==> config.mk <==
export PLATFORM = ihp-sg13g2
export DESIGN_NAME = concatenador_nonce
export DESIGN_NICKNAME = d
export VERILOG_FILES = /design/src/rtl/concatenador_nonce.sv
export SDC_FILE = /design/constraint.sdc
export NUM_CORES = 1
export LEC_CHECK = 0
export ABC_AREA = 1
export BUFFER_PORTS_ARGS = -buffer_cell sg13g2_buf_2
export CORE_AREA = 25 25 195 241
export CTS_BUF_LIST = sg13g2_buf_4
export DETAILED_ROUTE_END_ITERATION = 10
export DIE_AREA = 0 0 220 266
export PLACE_DENSITY_LB_ADDON = 0.08
export SLEW_MARGIN = 30
export SYNTH_ARGS = -nofsm -noshare
export SYNTH_HDL_FRONTEND = slang
export SYNTH_SLANG_ARGS = --single-unit
export TNS_END_PERCENT = 50
==> constraint.sdc <==
create_clock -name clk -period 3.4 [get_ports clk]
set_clock_uncertainty 0.1 [all_clocks]
set_input_delay 0.17 -clock clk [delete_from_list [all_inputs] [get_ports clk]]
set_output_delay 0.17 -clock clk [all_outputs]
set_load 0.03 [all_outputs]
==> src/rtl/concatenador_nonce.sv <==
// concatenador_nonce: sweeps a nonce range and presents {entrada, nonce} blocks
// to a downstream hash core through a valid/ready handshake.
// Optional build macro CONCATENADOR_NONCE_BSWAP_EN byte-reverses the nonce
// field of bloque_out (byte 0 of the nonce lands in the field's MSBs).
module concatenador_nonce #(
    parameter int ENTRADA_W = 96,
    parameter int NONCE_W   = 32
) (
    input  logic                         clk,
    input  logic                         reset_L,
    input  logic                         start,
    input  logic [ENTRADA_W-1:0]         entrada,
    input  logic [NONCE_W-1:0]           nonce_start,
    input  logic [NONCE_W-1:0]           nonce_end,
    input  logic                         abort,
    input  logic                         ready_in,
    output logic [ENTRADA_W+NONCE_W-1:0] bloque_out,
    output logic                         valid_out,
    output logic                         last_out,
    output logic                         busy,
    output logic                         done,
    output logic [NONCE_W-1:0]           nonce_actual
);

    typedef enum logic [1:0] {
        IDLE = 2'd0,
        RUN  = 2'd1,
        DONE = 2'd2
    } state_t;

    state_t               state;
    state_t               state_next;
    logic [ENTRADA_W-1:0] entrada_reg;
    logic [NONCE_W-1:0]   nonce_end_reg;
    logic [NONCE_W-1:0]   nonce_cnt;
    logic [NONCE_W-1:0]   nonce_field;
    logic                 accept;
    logic                 handshake;
    logic                 at_end;

    // Reverse byte order so the least significant nonce byte sits first.
    function automatic logic [NONCE_W-1:0] byte_swap(input logic [NONCE_W-1:0] x);
        logic [NONCE_W-1:0] r;
        r = '0;
        for (int i = 0; i < NONCE_W / 8; i++) begin
            r[8*i +: 8] = x[NONCE_W-8-8*i +: 8];
        end
        return r;
    endfunction

    // start is only honoured outside RUN, so a running sweep cannot be hijacked.
    assign accept    = start && (state != RUN);
    assign handshake = valid_out && ready_in;
    assign at_end    = (nonce_cnt == nonce_end_reg);

    assign valid_out    = (state == RUN);
    assign busy         = (state == RUN);
    assign done         = (state == DONE);
    assign last_out     = valid_out && at_end;
    assign nonce_actual = nonce_cnt;

`ifdef CONCATENADOR_NONCE_BSWAP_EN
    assign nonce_field = byte_swap(nonce_cnt);
`else
    assign nonce_field = nonce_cnt;
`endif

    // The block is built purely from registered values, so it cannot move
    // during a stall or follow entrada changes while a sweep is running.
    assign bloque_out = {entrada_reg, nonce_field};

    // State register.
    always_ff @(posedge clk) begin
        if (!reset_L) begin
            state <= IDLE;
        end else begin
            state <= state_next;
        end
    end

    // Next-state logic: a sweep ends on the handshake of the last block or on abort.
    always_comb begin
        state_next = state;
        case (state)
            IDLE: begin
                if (start) begin
                    state_next = RUN;
                end
            end
            RUN: begin
                if (abort || (handshake && at_end)) begin
                    state_next = DONE;
                end
            end
            DONE: begin
                state_next = start ? RUN : IDLE;
            end
            default: begin
                state_next = IDLE;
            end
        endcase
    end

    // Sweep operands: captured on start, counter advances once per transferred block.
    always_ff @(posedge clk) begin
        if (!reset_L) begin
            entrada_reg   <= '0;
            nonce_end_reg <= '0;
            nonce_cnt     <= '0;
        end else if (accept) begin
            entrada_reg   <= entrada;
            nonce_end_reg <= nonce_end;
            nonce_cnt     <= nonce_start;
        end else if (handshake) begin
            nonce_cnt     <= nonce_cnt + 1'b1;
        end
    end

endmodule
==> ihp-sg13g2_excerpts/config.mk <==
# Some lines of ihp-sg13g2/config.mk
# A value set with ?= is a default, which the design's own settings replace.
export DONT_USE_CELLS += \
sg13g2_lgcp_1 \
sg13g2_sighold \
sg13g2_slgcp_1 \
sg13g2_dfrbp_2
export CORE_MARGIN ?= 17.5
export PLACE_DENSITY ?= 0.65
export MIN_ROUTING_LAYER    ?= Metal2
export MAX_ROUTING_LAYER    ?= Metal5
==> ihp-sg13g2_excerpts/tech.lef <==
# Some lines of ihp-sg13g2/lef/sg13g2_tech.lef
LAYER Metal2
  TYPE ROUTING ;
  DIRECTION VERTICAL ;
  PITCH 0.48 ;
  WIDTH 0.20 ;
END Metal2
LAYER Metal3
  TYPE ROUTING ;
  DIRECTION HORIZONTAL ;
  PITCH 0.42 ;
  WIDTH 0.20 ;
END Metal3
LAYER Metal4
  TYPE ROUTING ;
  DIRECTION VERTICAL ;
  PITCH 0.48 ;
  WIDTH 0.20 ;
END Metal4
LAYER Metal5
  TYPE ROUTING ;
  DIRECTION HORIZONTAL ;
  PITCH 0.42 ;
  WIDTH 0.20 ;
END Metal5
# Some lines of ihp-sg13g2/lef/sg13g2_stdcell.lef
SITE CoreSite
  CLASS CORE ;
  SIZE 0.48 BY 3.78 ;
END CoreSite
==> ihp-sg13g2_excerpts/setRC.tcl <==
# Some lines of ihp-sg13g2/setRC.tcl
# kohm/um and pF/um, for estimates until the routed wires are extracted.
set_layer_rc -layer Metal2 -resistance 2.53519E-03 -capacitance 1.69121E-04
set_layer_rc -layer Metal3 -resistance 1.54329E-03 -capacitance 1.82832E-04
set_layer_rc -layer Metal4 -resistance 6.31424E-04 -capacitance 1.66454E-04
set_layer_rc -layer Metal5 -resistance 6.84051E-04 -capacitance 8.57431E-05
set_wire_rc -signal -resistance 2.07259E-03 -capacitance 1.73072E-04
set_wire_rc -clock -resistance 2.48603E-03 -capacitance 1.44812E-04
==> ihp-sg13g2_excerpts/cells.lib <==
/* Parts of the Liberty data used for synthesis and timing (excerpt, values as in the source). It
   holds, for a selection of cell families, the type with the most instances after synthesis (run
   1). It also covers part of the worst setup path after synthesis (run 1). Some of that path's arcs
   have their delay table, with only the index points near the path's slews and loads. Everything
   else is left out. */
/* ihp-sg13g2/lib/sg13g2_stdcell_typ_1p20V_25C.lib */
library (sg13g2_stdcell_typ_1p20V_25C) {
  delay_model : table_lookup;
  capacitive_load_unit (1,pf);
  leakage_power_unit : "1pW";
  time_unit : "1ns";
  voltage_unit : "1V";
  nom_temperature : 25;
  nom_voltage : 1.2;
  operating_conditions (sg13g2_stdcell_typ_1p20V_25C) {
    process : 1;
    temperature : 25;
    voltage : 1.2;
  }
  lu_table_template (TIMING_DELAY_7x7ds1) {
    variable_1 : input_net_transition;
    variable_2 : total_output_net_capacitance;
  }
  cell (sg13g2_a21oi_1) {
    area : 9.072;
    cell_leakage_power : 114.477;
    pin (Y) {
      direction : "output";
      function : "!((A1*A2)+B1)";
      max_capacitance : 0.3;
    }
    pin (A1) {
      direction : "input";
      capacitance : 0.00301392;
      rise_capacitance : 0.00298592;
      fall_capacitance : 0.00304192;
    }
    pin (A2) {
      direction : "input";
      capacitance : 0.00304949;
      rise_capacitance : 0.00309582;
      fall_capacitance : 0.00300316;
    }
    pin (B1) {
      direction : "input";
      capacitance : 0.00287829;
      rise_capacitance : 0.0029488;
      fall_capacitance : 0.00280779;
    }
  }
  cell (sg13g2_a21oi_2) {
    area : 14.5152;
    pin (Y) {
      direction : "output";
      function : "!((A1*A2)+B1)";
      max_capacitance : 0.6;
      timing () {
        related_pin : "A1";
        timing_sense : negative_unate;
        timing_type : combinational;
        cell_fall (TIMING_DELAY_7x7ds1) {
          index_1 ("0.0186, 0.0966, 0.174");
          index_2 ("0.001, 0.0468, 0.078");
          values ( \
            "0.0360945, 0.133629, 0.197825", \
            "0.0637239, 0.17566, 0.240317", \
            "0.0806653, 0.212489, 0.280869" \
          );
        }
      }
    }
    pin (A1) {
      direction : "input";
      capacitance : 0.00581304;
      rise_capacitance : 0.00575811;
      fall_capacitance : 0.00586796;
    }
    pin (A2) {
      direction : "input";
      capacitance : 0.00608028;
      rise_capacitance : 0.00617136;
      fall_capacitance : 0.0059892;
    }
    pin (B1) {
      direction : "input";
      capacitance : 0.00564011;
      rise_capacitance : 0.00578165;
      fall_capacitance : 0.00549856;
    }
  }
  cell (sg13g2_dfrbpq_1) {
    area : 48.9888;
    cell_leakage_power : 510.516;
    pin (Q) {
      direction : "output";
      function : "IQ";
      max_capacitance : 0.3;
      timing () {
        related_pin : "CLK";
        timing_sense : non_unate;
        timing_type : rising_edge;
        cell_rise (TIMING_DELAY_7x7ds1) {
          index_1 ("0.0186, 0.0966");
          index_2 ("0.039, 0.0648, 0.108");
          values ( \
            "0.264872, 0.336742, 0.456284", \
            "0.303134, 0.374646, 0.494267" \
          );
        }
      }
    }
    pin (CLK) {
      direction : "input";
      capacitance : 0.00276968;
      rise_capacitance : 0.00296935;
      fall_capacitance : 0.00253673;
    }
    pin (D) {
      direction : "input";
      capacitance : 0.00141962;
      rise_capacitance : 0.00140953;
      fall_capacitance : 0.00142972;
    }
    pin (RESET_B) {
      direction : "input";
      capacitance : 0.00508666;
      rise_capacitance : 0.00509659;
      fall_capacitance : 0.00507838;
    }
    ff (IQ,IQN) {
      clear : "RESET_B'";
      clocked_on : "CLK";
      next_state : "D";
    }
  }
  cell (sg13g2_inv_1) {
    area : 5.4432;
    cell_leakage_power : 63.0032;
    pin (Y) {
      direction : "output";
      function : "!(A)";
      max_capacitance : 0.3;
    }
    pin (A) {
      direction : "input";
      capacitance : 0.00286745;
      rise_capacitance : 0.0029192;
      fall_capacitance : 0.00281571;
    }
  }
  cell (sg13g2_nand3_1) {
    area : 9.072;
    pin (Y) {
      direction : "output";
      function : "!(A*B*C)";
      max_capacitance : 0.3;
      timing () {
        related_pin : "B";
        timing_sense : negative_unate;
        timing_type : combinational;
        cell_fall (TIMING_DELAY_7x7ds1) {
          index_1 ("0.0966, 0.174, 0.3294");
          index_2 ("0.001, 0.0234");
          values ( \
            "0.0793009, 0.223065", \
            "0.0964369, 0.254611", \
            "0.119542, 0.308527" \
          );
        }
      }
    }
    pin (A) {
      direction : "input";
      capacitance : 0.00287977;
      rise_capacitance : 0.00291574;
      fall_capacitance : 0.0028438;
    }
    pin (B) {
      direction : "input";
      capacitance : 0.00300949;
      rise_capacitance : 0.00311491;
      fall_capacitance : 0.00290407;
    }
    pin (C) {
      direction : "input";
      capacitance : 0.00297917;
      rise_capacitance : 0.00310025;
      fall_capacitance : 0.00285809;
    }
  }
  cell (sg13g2_nor3_2) {
    area : 16.3296;
    pin (Y) {
      direction : "output";
      function : "!(A+B+C)";
      max_capacitance : 0.6;
      timing () {
        related_pin : "C";
        timing_sense : negative_unate;
        timing_type : combinational;
        cell_rise (TIMING_DELAY_7x7ds1) {
          index_1 ("0.0966, 0.174, 0.3294");
          index_2 ("0.001, 0.0468, 0.078");
          values ( \
            "0.0695274, 0.282839, 0.420789", \
            "0.0837911, 0.313448, 0.451341", \
            "0.103388, 0.372808, 0.514885" \
          );
        }
      }
    }
    pin (A) {
      direction : "input";
      capacitance : 0.00575969;
      rise_capacitance : 0.00569391;
      fall_capacitance : 0.00582547;
    }
    pin (B) {
      direction : "input";
      capacitance : 0.0057518;
      rise_capacitance : 0.00575015;
      fall_capacitance : 0.00575344;
    }
    pin (C) {
      direction : "input";
      capacitance : 0.00557185;
      rise_capacitance : 0.00574315;
      fall_capacitance : 0.00540054;
    }
  }
}
# After elaboration in Yosys (flattened, before gate mapping)
# Cells that the tools add are included.
# word_totals
regBits,162
latch_bits,0
ram_bits,0
mem_bits_ro,0
inputBits,165
output_inout_bits,164
memories,0
# classes
n_addsub,1
n_mul,0
div,0
n_lt_le_gt_ge,0
eq_ne,6
shifts,0
n_mux,6
n_bitwise,0
reduce_logical,8
# ops
operator,n
$mux W32,2
$add A32 B1 Y32 const B,1
$eq A32 B32 Y1,1
$pmux W2 S3,1
$logic_and A1 B1 Y1,4
$mux W2,2
$ne A2 B1 Y1 const B,2
$eq A2 B1 Y1 const B,1
$eq A2 B2 Y1 const B,1
$logic_not A2 Y1,1
$ne A2 B2 Y1 const B,1
$reduce_and A2 Y1,1
$reduce_bool A2 Y1,1
$logic_or A1 B1 Y1,1
$mux W1,1

# Depth between registers and ports, before layout
# Gate-level depths: netlist (run 1).
# logic_depth
depth_word,6
mapped_depth,15
ltp_nobuf,15

# Worst setup path after synthesis (run 1)
# Ideal clock, no wire load.
# synth_path
kind,register -> register
start,register nonce_cnt[1] (netlist: nonce_actual[1])
end,register nonce_cnt[31] (netlist: nonce_actual[31])
arrival_ps,2383
required_time_ps,3174
path_slack_ps,791
path_stages_with_launch,16
n_path_buf,0
synth_period_minus_slack_ps,2609
path_cell_list,dfrbpq_1 nand3_1 nor3_2 nand4_1 nor3_2 nand4_1 nor3_2 nand4_1 nor3_2 nand4_1 nor3_2 nand3_1 nand2_1 nand3_1 nand2_1 a21oi_2
# synth_between
elab_chain_len,3
# synth_rtl
item,line_no,rtl
start: declaration,35,logic [NONCE_W-1:0] nonce_cnt;
start signal: assignment,113,nonce_cnt <= nonce_start;
start signal: assignment,115,nonce_cnt <= nonce_cnt + 1'b1;
$add A32 B1 Y32,115,
$mux W32,114,end else if (handshake) begin
$mux W32,110,end else if (accept) begin
# Every way passes these cells. The select of a mux whose other input is x is not followed.
# A chain may end at the register's enable or synchronous reset.

# Worst setup path after layout (run 1)
# layout_path
start,register nonce_cnt[0] (netlist: nonce_actual[0])
end,register nonce_cnt[31] (netlist: nonce_actual[31])
# The elaborated chain is that of the path after synthesis.

# Cells and area after synthesis (run 1), for the excerpt's cell types
# synth_cells_by_type
cell,n,total_area_um2
a21oi_1,165,1496.9
dfrbpq_1,162,7936.2
inv_1,162,881.8
nand3_1,11,99.8
nor3_2,5,81.6
a21oi_2,1,14.5
types not in the excerpt (21),401,3746.4
all cells,907,14257.3

# Slew, load and delay along the worst setup path after synthesis (run 1)
# Ideal clock, no wire load.
# synth_path_start
kind,register -> register
launch_clk_at_ns,0.0000
# synth_path_arcs
cell,pins,edges,in_slew_ns,output_load_pF,arc_delay_ns,t_out_ns
dfrbpq_1,CLK->Q,rise->rise,0.0000,0.0476,0.2798,0.2798
nand3_1,B->Y,rise->fall,0.2002,0.0082,0.1530,0.4328
nor3_2,C->Y,fall->rise,0.1181,0.0088,0.1104,0.5432
nand4_1,A->Y,rise->fall,0.1046,0.0114,0.1724,0.7155
nor3_2,C->Y,fall->rise,0.1752,0.0139,0.1489,0.8644
nand4_1,A->Y,rise->fall,0.1420,0.0165,0.2288,1.0932
nor3_2,C->Y,fall->rise,0.2256,0.0140,0.1595,1.2526
nand4_1,A->Y,rise->fall,0.1497,0.0140,0.2094,1.4621
nor3_2,C->Y,fall->rise,0.2034,0.0174,0.1726,1.6347
nand4_1,A->Y,rise->fall,0.1658,0.0140,0.2154,1.8501
nor3_2,C->Y,fall->rise,0.2007,0.0230,0.2005,2.0507
nand3_1,A->Y,rise->fall,0.1967,0.0054,0.1226,2.1733
nand2_1,A->Y,fall->rise,0.0972,0.0029,0.0512,2.2244
nand3_1,A->Y,rise->fall,0.0499,0.0028,0.0658,2.2902
nand2_1,A->Y,fall->rise,0.0539,0.0058,0.0479,2.3381
a21oi_2,A1->Y,rise->fall,0.0402,0.0014,0.0447,2.3828
# synth_path_end
arrival_ns,2.3828
required_time_ns,3.1740
path_slack_ns,0.7912

==> flow_summary.yaml, run 1 <==
outcome:
  status: "complete, but fails checks"
  failed_checks: "max-fanout violations"
setup_path:
  cp.arrival_ps: 3210
  path_class: "reg2reg"
  r2r-start: "nonce_actual[0]$_SDFFE_PN0P_"
  cp.required_ps: 3570
  cp-endpoint: "nonce_actual[31]$_SDFFE_PN0P_"
  cp.depth: 15
  startpoint: "nonce_actual[0]$_SDFFE_PN0P_"
  rr_worst_depth: 15
  cp_common_cell: "nor3_2"
  slowest_stage: "nor3_2"
  crit_buf_inv: 0
  critPathLaunchType: "register"
  cp_cell_sequence: "nand3_1, nor3_2, nand4_1, nor3_2, nand4_1, nor3_2, nand4_1, nor3_2, nand4_1, nor3_2, nand3_1, nand2_1, nand3_1, nand2_1, a21oi_2"
  reg2reg_slack_ps: 360
  reg2reg_to: "nonce_actual[31]$_SDFFE_PN0P_"
  crit_fanout: 7
  max_stage_delay_ps: 340
  crit_path_end_kind: "register"
  cp_top_family: "simple AND/OR/NAND/NOR gates"
yosys:
  synth_seq_cells: 162
  yosysWarnings: 1
  yosys.area.top_type: "dfrbpq_1"
  yosys_most_used_dff: "dfrbpq_1"
  avgSynthCellArea_sq_um: 15.7
  syn_inst: 907
  yosysTopAreaCellShare_pct: 55.7
  netlist_area_sq_um: 14300
  synth.area.top_cells: "dfrbpq_1 56%, a21oi_1 10%, o21ai_1 10%"
  yosysSeqAreaShare_pct: 55.7
  yosysMostFrequentCell: "a21oi_1"
  synth_commonest_cells: "165 x a21oi_1, 162 x dfrbpq_1, 162 x inv_1"
  ys_types: 27
floorplanning:
  core-area_sq_um: 35900
  initial_core_util_pct: 39.8
  dieArea_sq_um: 58500
  rows: 56
  ios: 329
  nWellTaps: 0
  fp.dieH_um: 266
  chipWidth_um: 220
clock_network:
  cts.clk_slew.worst_paths_ps: 40
  htree_levels: 5
  cts_buffers: 49
  root_buffer: "buf_4"
  clock_path_buffers: 3
  cts_resized: 0
  tritoncts: "done"
  clock_latency_ps: 390
  clock_sinks: 162
cells_and_area:
  stdcell_count: 1604
  syn2layout_area_growth_pct: 52.3
  largest_reg_flops: 96
  finish.net_count: 1769
  diodes: 0
  drive_gt1_share_pct: 23.9
timing:
  fin_crit_sh_pct: 89.5
  setup_tns_ps: 0
  fin_crit_ps: 3040
  drv_fanout: 1
  max_slew_margin_pct: 86.7
  tightestPinTransition_ps: 335
  finalHoldViolCount: 0
  drv_slew: 0
  setup_viol: 0
  rsz0062_at_grt: "false"
  fmax_mhz: 329
global_route:
  antenna_found_initial: 0
  grt_remaining_overflow: 0
  grt_pass1_vias: 8582
  grt_pass1_wl_um: 61700
  track_usage_pct: 9.48
  grt_max_degree: 17
drt:
  ant_nets: 0
  routedWlPerCell_um: 26.1
  drt_first_pass_iters: 5
  drtIter0Drc: 565
  drc_errors: 0
  drt_wl_total_um: 41900
  viasPerCell: 5.07
  num_vias: 8132
power:
  ir_drop_mv: 2.64
  p_leak_uw: 1.04
  powerDensity_nw_per_um2: 212
place:
  place_inst: 1388
  io_buffers: 328
  gp_congestion: 0.603
  hpwl_um: 32700
job:
  drv_cap: 0
min_path:
  hp-class: "in2reg"
[metrics by stage]
| stage | hold WS [ps] | setup WS (ps) | area, sq um | util, % | power, uW |
|---|---|---|---|---|---|
| CTS | 124 | 364 | 21700 | 60.5 | 4630 |
| floorplan | 174 | 791 | 15400 | - | 3220 |
| finish | 142 | 356 | 21700 | 60.5 | 4600 |
| global route | 119 | 73.1 | 21700 | 60.5 | 4790 |
| detailed placement | 178 | 371 | 18300 | 51.0 | 3500 |
| global placement | 174 | 517 | 18300 | 51.0 | 3490 |
[routing by layer]
| metal | track usage (%) | routed length [um] | vias up |
|---|---|---|---|
| Metal3 | 15.4 | 19100 | 183 |
| Metal4 | 0.463 | 1430 | 6 |
| Metal5 | 0 | 25 | - |
| Metal1 | - | - | 4328 |
| Metal2 | 22.9 | 21400 | 3615 |
[power by group]
group          internal [uW]  switching, uW
sequential              2750           70.3
clock                    528            480
combinational            330            438
total                   3610            989
[worst register-to-register path: cells and delay by family, from the launching register on]
kind / cells / stage delay [ps]
compound gates: 1 / 50
flops: 1 / 250
simple gates: 14 / 2530
[cells by family (layout without fill, tap and decap cells)]
| group | count (synthesis) | in the layout | share of synthesized area (%) |
|---|---|---|---|
| XOR/XNOR | 33 | 33 | 3.36 |
| other | 1 | 162 | 0.0509 |
| flip-flops | 162 | 162 | 55.7 |
| buffers and inverters | 253 | 789 | 11.1 |
| AND/OR/NAND/NOR | 104 | 104 | 6.44 |
| AO/OA/AOI/OAI | 354 | 354 | 23.4 |
[layout by cell type (no fill, tap or decap), types with 18 or more instances in the layout]
cell type,count
buf_1,83
buf_2,328
dlygate4sd3_1,165
inv_1,164
xnor2_1,18
a21oi_1,165
dfrbpq_1,162
buf_4,49
nand2_1,40
tiehi,162
o21ai_1,158
[area by class of cell]
cell class              instances  area [sq um]
clock inverters                 2          10.9
tie cells                     162          1180
flip-flops and latches        162          7940
inverters                     162           882
fillers                      1881         14200
repair buffers                576          6270
multi-input cells             491          4730
clock buffers                  49           711
[worst min-delay path by stage]
stage	slack [ps]	from	to	cells after the start
after global placement	170	entrada_reg[43]$_SDFFE_PN0P_	entrada_reg[43]$_SDFFE_PN0P_	2
after detailed placement	180	entrada_reg[71]$_SDFFE_PN0P_	entrada_reg[71]$_SDFFE_PN0P_	2
after floorplan	170	nonce_end_reg[2]$_SDFFE_PN0P_	nonce_end_reg[2]$_SDFFE_PN0P_	2
final	140	ready_in	state[1]$_SDFFE_PN0P_	4
after CTS	120	ready_in	state[1]$_SDFFE_PN0P_	4
after global routing	120	ready_in	state[1]$_SDFFE_PN0P_	4
[repair_timing]
action / in CTS / in global routing
hold buffers: 165 / 0
setup buffers: 0 / 0
endpoints found under the hold margin: 162 / 0
setup endpoints to repair: 0 / 0
Power figures use the tool's default switching activity.
==> run 2: changes to the inputs <==
--- a/config.mk
+++ b/config.mk
@@ -5,12 +5,11 @@
 export SDC_FILE = /design/constraint.sdc
 export NUM_CORES = 1
 export LEC_CHECK = 0
-export ABC_AREA = 1
 export BUFFER_PORTS_ARGS = -buffer_cell sg13g2_buf_2
-export CORE_AREA = 25 25 195 241
+export CORE_AREA = 25 25 197 242
 export CTS_BUF_LIST = sg13g2_buf_4
 export DETAILED_ROUTE_END_ITERATION = 10
-export DIE_AREA = 0 0 220 266
+export DIE_AREA = 0 0 222 267
 export PLACE_DENSITY_LB_ADDON = 0.08
 export SLEW_MARGIN = 30
 export SYNTH_ARGS = -nofsm -noshare
==> run 2 against run 1 <==
  * The flow still finishes with violations (max-fanout violations)
  * Clock power barely moved
  * Maximum frequency increased by 40%
  * Non-clock buffer count decreased by 23
  * Routed wire length down 4.6%
  * Synthesized cell count down 21%
  * Sequential share of layout area down 0.20 points
  * Worst hold slack worse by 120 ps
  * Die area increased by 1.3%
  * First-iteration DRC count shrank 54%
  * Cell count down 12%
  * Count of clock-buffer cells in the layout unchanged
  * Area after synthesis increased by 1.6%
  * Critical path type unchanged
  * Critical endpoint is now entrada_reg[16]$_SDFFE_PN0P_
==> flow_summary.yaml, run 2 <==
outcome:
  status: "complete, but fails checks"
  failed_checks: "max-fanout violations"
floorplanning:
  dieArea_sq_um: 59300
  core-area_sq_um: 36900
  ios: 329
  nWellTaps: 0
  fp.dieH_um: 267
  rows: 57
  initial_core_util_pct: 39.2
  chipWidth_um: 222
yosys:
  yosysSeqAreaShare_pct: 54.8
  synth.area.top_cells: "dfrbpq_1 55%, mux2_1 16%, and2_1 8.8%"
  syn_inst: 720
  ys_types: 30
  yosys_most_used_dff: "dfrbpq_1"
  synth_commonest_cells: "162 x dfrbpq_1, 141 x and2_1, 129 x mux2_1"
  synth_seq_cells: 162
  yosysWarnings: 1
  avgSynthCellArea_sq_um: 20.1
  yosysTopAreaCellShare_pct: 54.8
  netlist_area_sq_um: 14500
  yosys.area.top_type: "dfrbpq_1"
  yosysMostFrequentCell: "dfrbpq_1"
power:
  ir_drop_mv: 2.56
  powerDensity_nw_per_um2: 212
  p_leak_uw: 1.10
setup_path:
  crit_fanout: 8
  cp.arrival_ps: 2340
  slowest_stage: "dlygate4sd3_1"
  crit_buf_inv: 4
  rr_worst_depth: 8
  path_class: "reg2reg"
  cp-endpoint: "entrada_reg[16]$_SDFFE_PN0P_"
  max_stage_delay_ps: 380
  cp.required_ps: 3570
  cp_top_family: "buffers and inverters"
  r2r-start: "state[0]$_SDFFE_PN0P_"
  reg2reg_slack_ps: 1230
  critPathLaunchType: "register"
  reg2reg_to: "entrada_reg[16]$_SDFFE_PN0P_"
  cp_common_cell: "buf_1"
  cp.depth: 8
  cp_cell_sequence: "nand2b_1, nand2_1, buf_1, buf_1, buf_1, mux2_1, and2_1, dlygate4sd3_1"
  startpoint: "state[0]$_SDFFE_PN0P_"
  crit_path_end_kind: "register"
global_route:
  grt_pass1_wl_um: 57200
  gr-max-usage-layer: "Metal2"
  grt_max_degree: 17
  antenna_found_initial: 0
  grt_use_metal4_pct: 0.0802
  grt_remaining_overflow: 0
  track_usage_pct: 8.77
  use_metal3_pct: 14.1
  grt_pass1_vias: 7462
  grt_util_metal2_pct: 21.5
drt:
  routedWlPerCell_um: 28.5
  drt_first_pass_iters: 4
  num_vias: 6952
  drt_wl_total_um: 40000
  ant_nets: 0
  drtIter0Drc: 261
  viasPerCell: 4.95
  drc_errors: 0
clock_network:
  cts_setup_buffers: 0
  root_buffer: "buf_4"
  clock_path_buffers: 3
  tritoncts: "done"
  cts.clk_slew.worst_paths_ps: 40
  cts_buffers: 49
  clock_sinks: 162
  clock_latency_ps: 390
  htree_levels: 5
  cts_resized: 0
timing:
  max_slew_margin_pct: 82.5
  fmax_mhz: 461
  rsz0062_at_grt: "false"
  fin_crit_ps: 2170
  hold-worst-slack_ps: 22.3
  drv_fanout: 1
  setup_tns_ps: 0
  tightestPinTransition_ps: 439
  finalHoldViolCount: 0
  setup_ws_ps: 1230
  drv_slew: 0
  fin_crit_sh_pct: 63.8
  setup_viol: 0
cells_and_area:
  syn2layout_area_growth_pct: 50.8
  largest_reg_flops: 96
  layout_common_cells: "328 x buf_2, 167 x dlygate4sd3_1, 162 x dfrbpq_1, 162 x tiehi, 141 x and2_1"
  multi_input_area_sq_um: 5850
  diodes: 0
  stdcell_count: 1404
  layout_commonest_cell: "buf_2"
  seq_area_sq_um: 7940
  fillers: 1927
  finish.net_count: 1569
  utilization_pct: 59.1
  drive_gt1_share_pct: 27.1
place:
  hpwl_um: 31400
  io_buffers: 328
  place_ws_ps: 1600
  place_inst: 1186
  gp_congestion: 0.612
job:
  drv_cap: 0
min_path:
  hp-class: "in2reg"
## run 2: changes by cell type after synthesis, moves of 33 or more
cell / change
mux2_1: +129
and2_1: +139
a21oi_1: -137
nand2_1: -33
inv_1: -156
buf_1: -33
o21ai_1: -132
## run 2: final cells by class
class                           count  share of cell area, %
Clock buffer                       49                   3.26
Clock inverter                      2                 0.0499
Inverter                            6                  0.150
Multi-Input combinational cell    470                   26.8
Sequential cell                   162                   36.3
Tie cell                          162                   5.38
Timing Repair Buffer              553                   28.0
## run 2: cells by family after synthesis
logic type	count (synthesis)	synth area share, %
AO/OA/AOI/OAI	60	3.95
XOR/XNOR	60	6.01
buffers and inverters	87	4.80
flip-flops	162	54.8
multiplexers	129	16.2
other	1	0.0501
AND/OR/NAND/NOR	221	14.2
## run 2: worst min path at each step
stage                        start               endpoint  slack, ps  cells past startpoint
final                     ready_in  state[0]$_SDFFE_PN0P_         20                      5
after global routing      ready_in  state[0]$_SDFFE_PN0P_          2                      5
after CTS                 ready_in  state[0]$_SDFFE_PN0P_          6                      5
after detailed placement     abort  state[1]$_SDFFE_PN0P_        270                      3
after global placement       abort  state[1]$_SDFFE_PN0P_        270                      3
after floorplan              abort  state[1]$_SDFFE_PN0P_        170                      2
## run 2: per-layer routing
layer	up-vias	wire (um)
Metal1	3743	-
Metal2	3134	21500
Metal3	75	18100
Metal4	0	386
Metal5	-	0
## run 2: repair_timing
item	in CTS	in global routing
endpoints found under the setup margin	0	0
endpoints found under the hold margin	162	0
hold buffers	167	0
## run 2: where the power goes
| group | internal [uW] | switching (uW) | total (uW) |
|---|---|---|---|
| clock | 528 | 474 | 1000 |
| combinational | 423 | 381 | 804 |
| sequential | 2740 | 83.5 | 2820 |
| total | 3690 | 938 | 4630 |
## run 2: stage by stage
stage / total power, uW / cell area [sq um]
6_report: 4630 / 21800
5_1_grt: 4810 / 21800
4_1_cts: 4660 / 21800
3_5_place_dp: 3530 / 18400
3_3_place_gp: 3530 / 18400
2_1_floorplan: 3280 / 15700
## run 2: tightest hold or removal path, stage by stage
cell and delay, ps:
buf_2 90, nor2_1 50, a22oi_1 60, nor2_1 40, a21o_1 80
==> run 3: changes to the inputs <==
==> constraint.sdc (replaced) <==
create_clock -name clk -period 1.9 [get_ports clk]
set_clock_uncertainty 0.1 [all_clocks]
set_input_delay 0.095 -clock clk [delete_from_list [all_inputs] [get_ports clk]]
set_output_delay 0.095 -clock clk [all_outputs]
set_load 0.03 [all_outputs]
==> run 3 against run 2 <==
  * The flow still finishes with violations (max-fanout violations)
  * Count of clock-buffer cells in the layout unchanged
  * Die area unchanged
  * Global-route usage increased by 0.15 points
  * Power is 80% higher
  * Sequential share of layout area is 0.31 points lower
  * Via count rose by 0.47%
  * Maximum frequency is 23% higher
  * Flip-flop and latch count unchanged
  * Largest cell class unchanged
==> flow_summary.yaml, run 3 (synthesis results as in run 2) <==
clock_network:
  cts_buffers: 49
  clock_sinks: 162
  cts.clk_slew.worst_paths_ps: 50
  clock_latency_ps: 400
  htree_levels: 5
  tritoncts: "done"
  clock_path_buffers: 3
  root_buffer: "buf_4"
floorplanning:
  rows: 57
  ios: 329
  dieArea_sq_um: 59300
  nWellTaps: 0
  chipWidth_um: 222
  fp.dieH_um: 267
  initial_core_util_pct: 39.2
  core-area_sq_um: 36900
timing:
  max_slew_margin_pct: 90.0
  setup_tns_ps: 0
  fin_crit_sh_pct: 93.0
  drv_slew: 0
  setup_ws_ps: 134
  drv_fanout: 1
  finalHoldViolCount: 0
  tightestPinTransition_ps: 252
  fin_crit_ps: 1770
  rsz0062_at_grt: "true"
  setup_viol: 0
  fmax_mhz: 566
setup_path:
  cp.arrival_ps: 1940
  reg2reg_slack_ps: 130
  crit_fanout: 8
  max_stage_delay_ps: 380
  r2r-start: "state[0]$_SDFFE_PN0P_"
  crit_path_end_kind: "register"
  slowest_stage: "dlygate4sd3_1"
  startpoint: "state[0]$_SDFFE_PN0P_"
  cp.required_ps: 2080
  rr_worst_depth: 8
  critPathLaunchType: "register"
  cp_cell_sequence: "nand2b_1, nand2_1, buf_8, buf_8, buf_2, mux2_1, and2_1, dlygate4sd3_1"
  path_class: "reg2reg"
  cp_top_family: "buffers and inverters"
  crit_buf_inv: 4
  cp_common_cell: "buf_8"
  cp.depth: 8
job:
  drv_cap: 0
drt:
  drc_errors: 0
  viasPerCell: 4.91
  drt_first_pass_iters: 4
  ant_nets: 0
  num_vias: 6985
  drt_wl_total_um: 40600
  drtIter0Drc: 330
  routedWlPerCell_um: 28.5
cells_and_area:
  drive_gt1_share_pct: 27.8
  stdcell_count: 1422
  finish.net_count: 1587
  layout_common_cells: "332 x buf_2, 169 x dlygate4sd3_1, 162 x tiehi, 156 x dfrbpq_1, 141 x and2_1"
  diodes: 0
  layout_commonest_cell: "buf_2"
  largest_reg_flops: 96
  utilization_pct: 59.7
  syn2layout_area_growth_pct: 52.3
place:
  place_ws_ps: 378
  gp_congestion: 0.605
  io_buffers: 328
  hpwl_um: 31900
  place_inst: 1202
global_route:
  grt_pass1_vias: 7625
  grt_pass1_wl_um: 58200
  track_usage_pct: 8.92
  grt_remaining_overflow: 0
  antenna_found_initial: 0
  grt_max_degree: 17
power:
  ir_drop_mv: 4.65
  powerDensity_nw_per_um2: 377
  p_leak_uw: 1.10
outcome:
  failed_checks: "max-fanout violations"
  status: "complete, but fails checks"
min_path:
  worstHoldStart: "ready_in"
  hp-class: "in2reg"
  min_path_cells: 5
[run 3: cell count changes in the layout (fill, tap and decap cells not counted), sizes merged]
cell         previous run  this run
dlygate4sd3           167       169
buf                   435       451
[run 3: what timing repair did]
item                                    4_1_cts  5_1_grt
setup buffers                                 0        0
hold endpoints to repair                    162        0
endpoints found under the setup margin        0        2
hold buffers                                169        0
gates resized for setup                       0        8
[run 3: worst reg2reg max path: stages (launching register included)]
cell and delay, ps:
dfrbpq_1 210, nand2b_1 190, nand2_1 150, buf_8 120, buf_8 90, buf_2 150, mux2_1 190, and2_1 80
dlygate4sd3_1 380
[run 3: metrics by stage]
step           cell area (sq um)  total power, uW  hold slack [ps]
2_1_floorplan              15700             5870             93.6
3_3_place_gp               18500             6350              207
3_5_place_dp               18500             6350              204
4_1_cts                    22000             8380             1.34
5_1_grt                    22100             8660             32.2
6_report                   22100             8320             35.7
[run 3: final cells by class]
| type | instances | area (sq um) |
|---|---|---|
| Timing Repair Buffer | 571 | 6320 |
| Clock inverter | 2 | 10.9 |
| Sequential cell | 162 | 7950 |
| Fill cell | 1919 | 14900 |
| Inverter | 6 | 32.7 |
| Multi-Input combinational cell | 470 | 5860 |
| Tie cell | 162 | 1180 |
| Clock buffer | 49 | 711 |
[run 3: path summary, 6_finish.rpt]
check,endpoint
worst min register to register,entrada_reg[12]$_SDFFE_PN0P_
worst max-delay path,entrada_reg[16]$_SDFFE_PN0P_
worst max register to register,entrada_reg[16]$_SDFFE_PN0P_
worst min-delay path,nonce_actual[28]$_SDFFE_PN0P_
[run 3: power by group]
group	switching, uW	internal (uW)
registers	138	4900
logic	707	779
clock network	846	945
[run 3: routing by layer]
metal,up-vias,wire [um],GRT usage (%)
Metal1,3792,-,-
Metal2,3116,21600,21.5
Metal3,71,18500,14.7
Metal4,6,504,0.117
Metal5,-,50,0
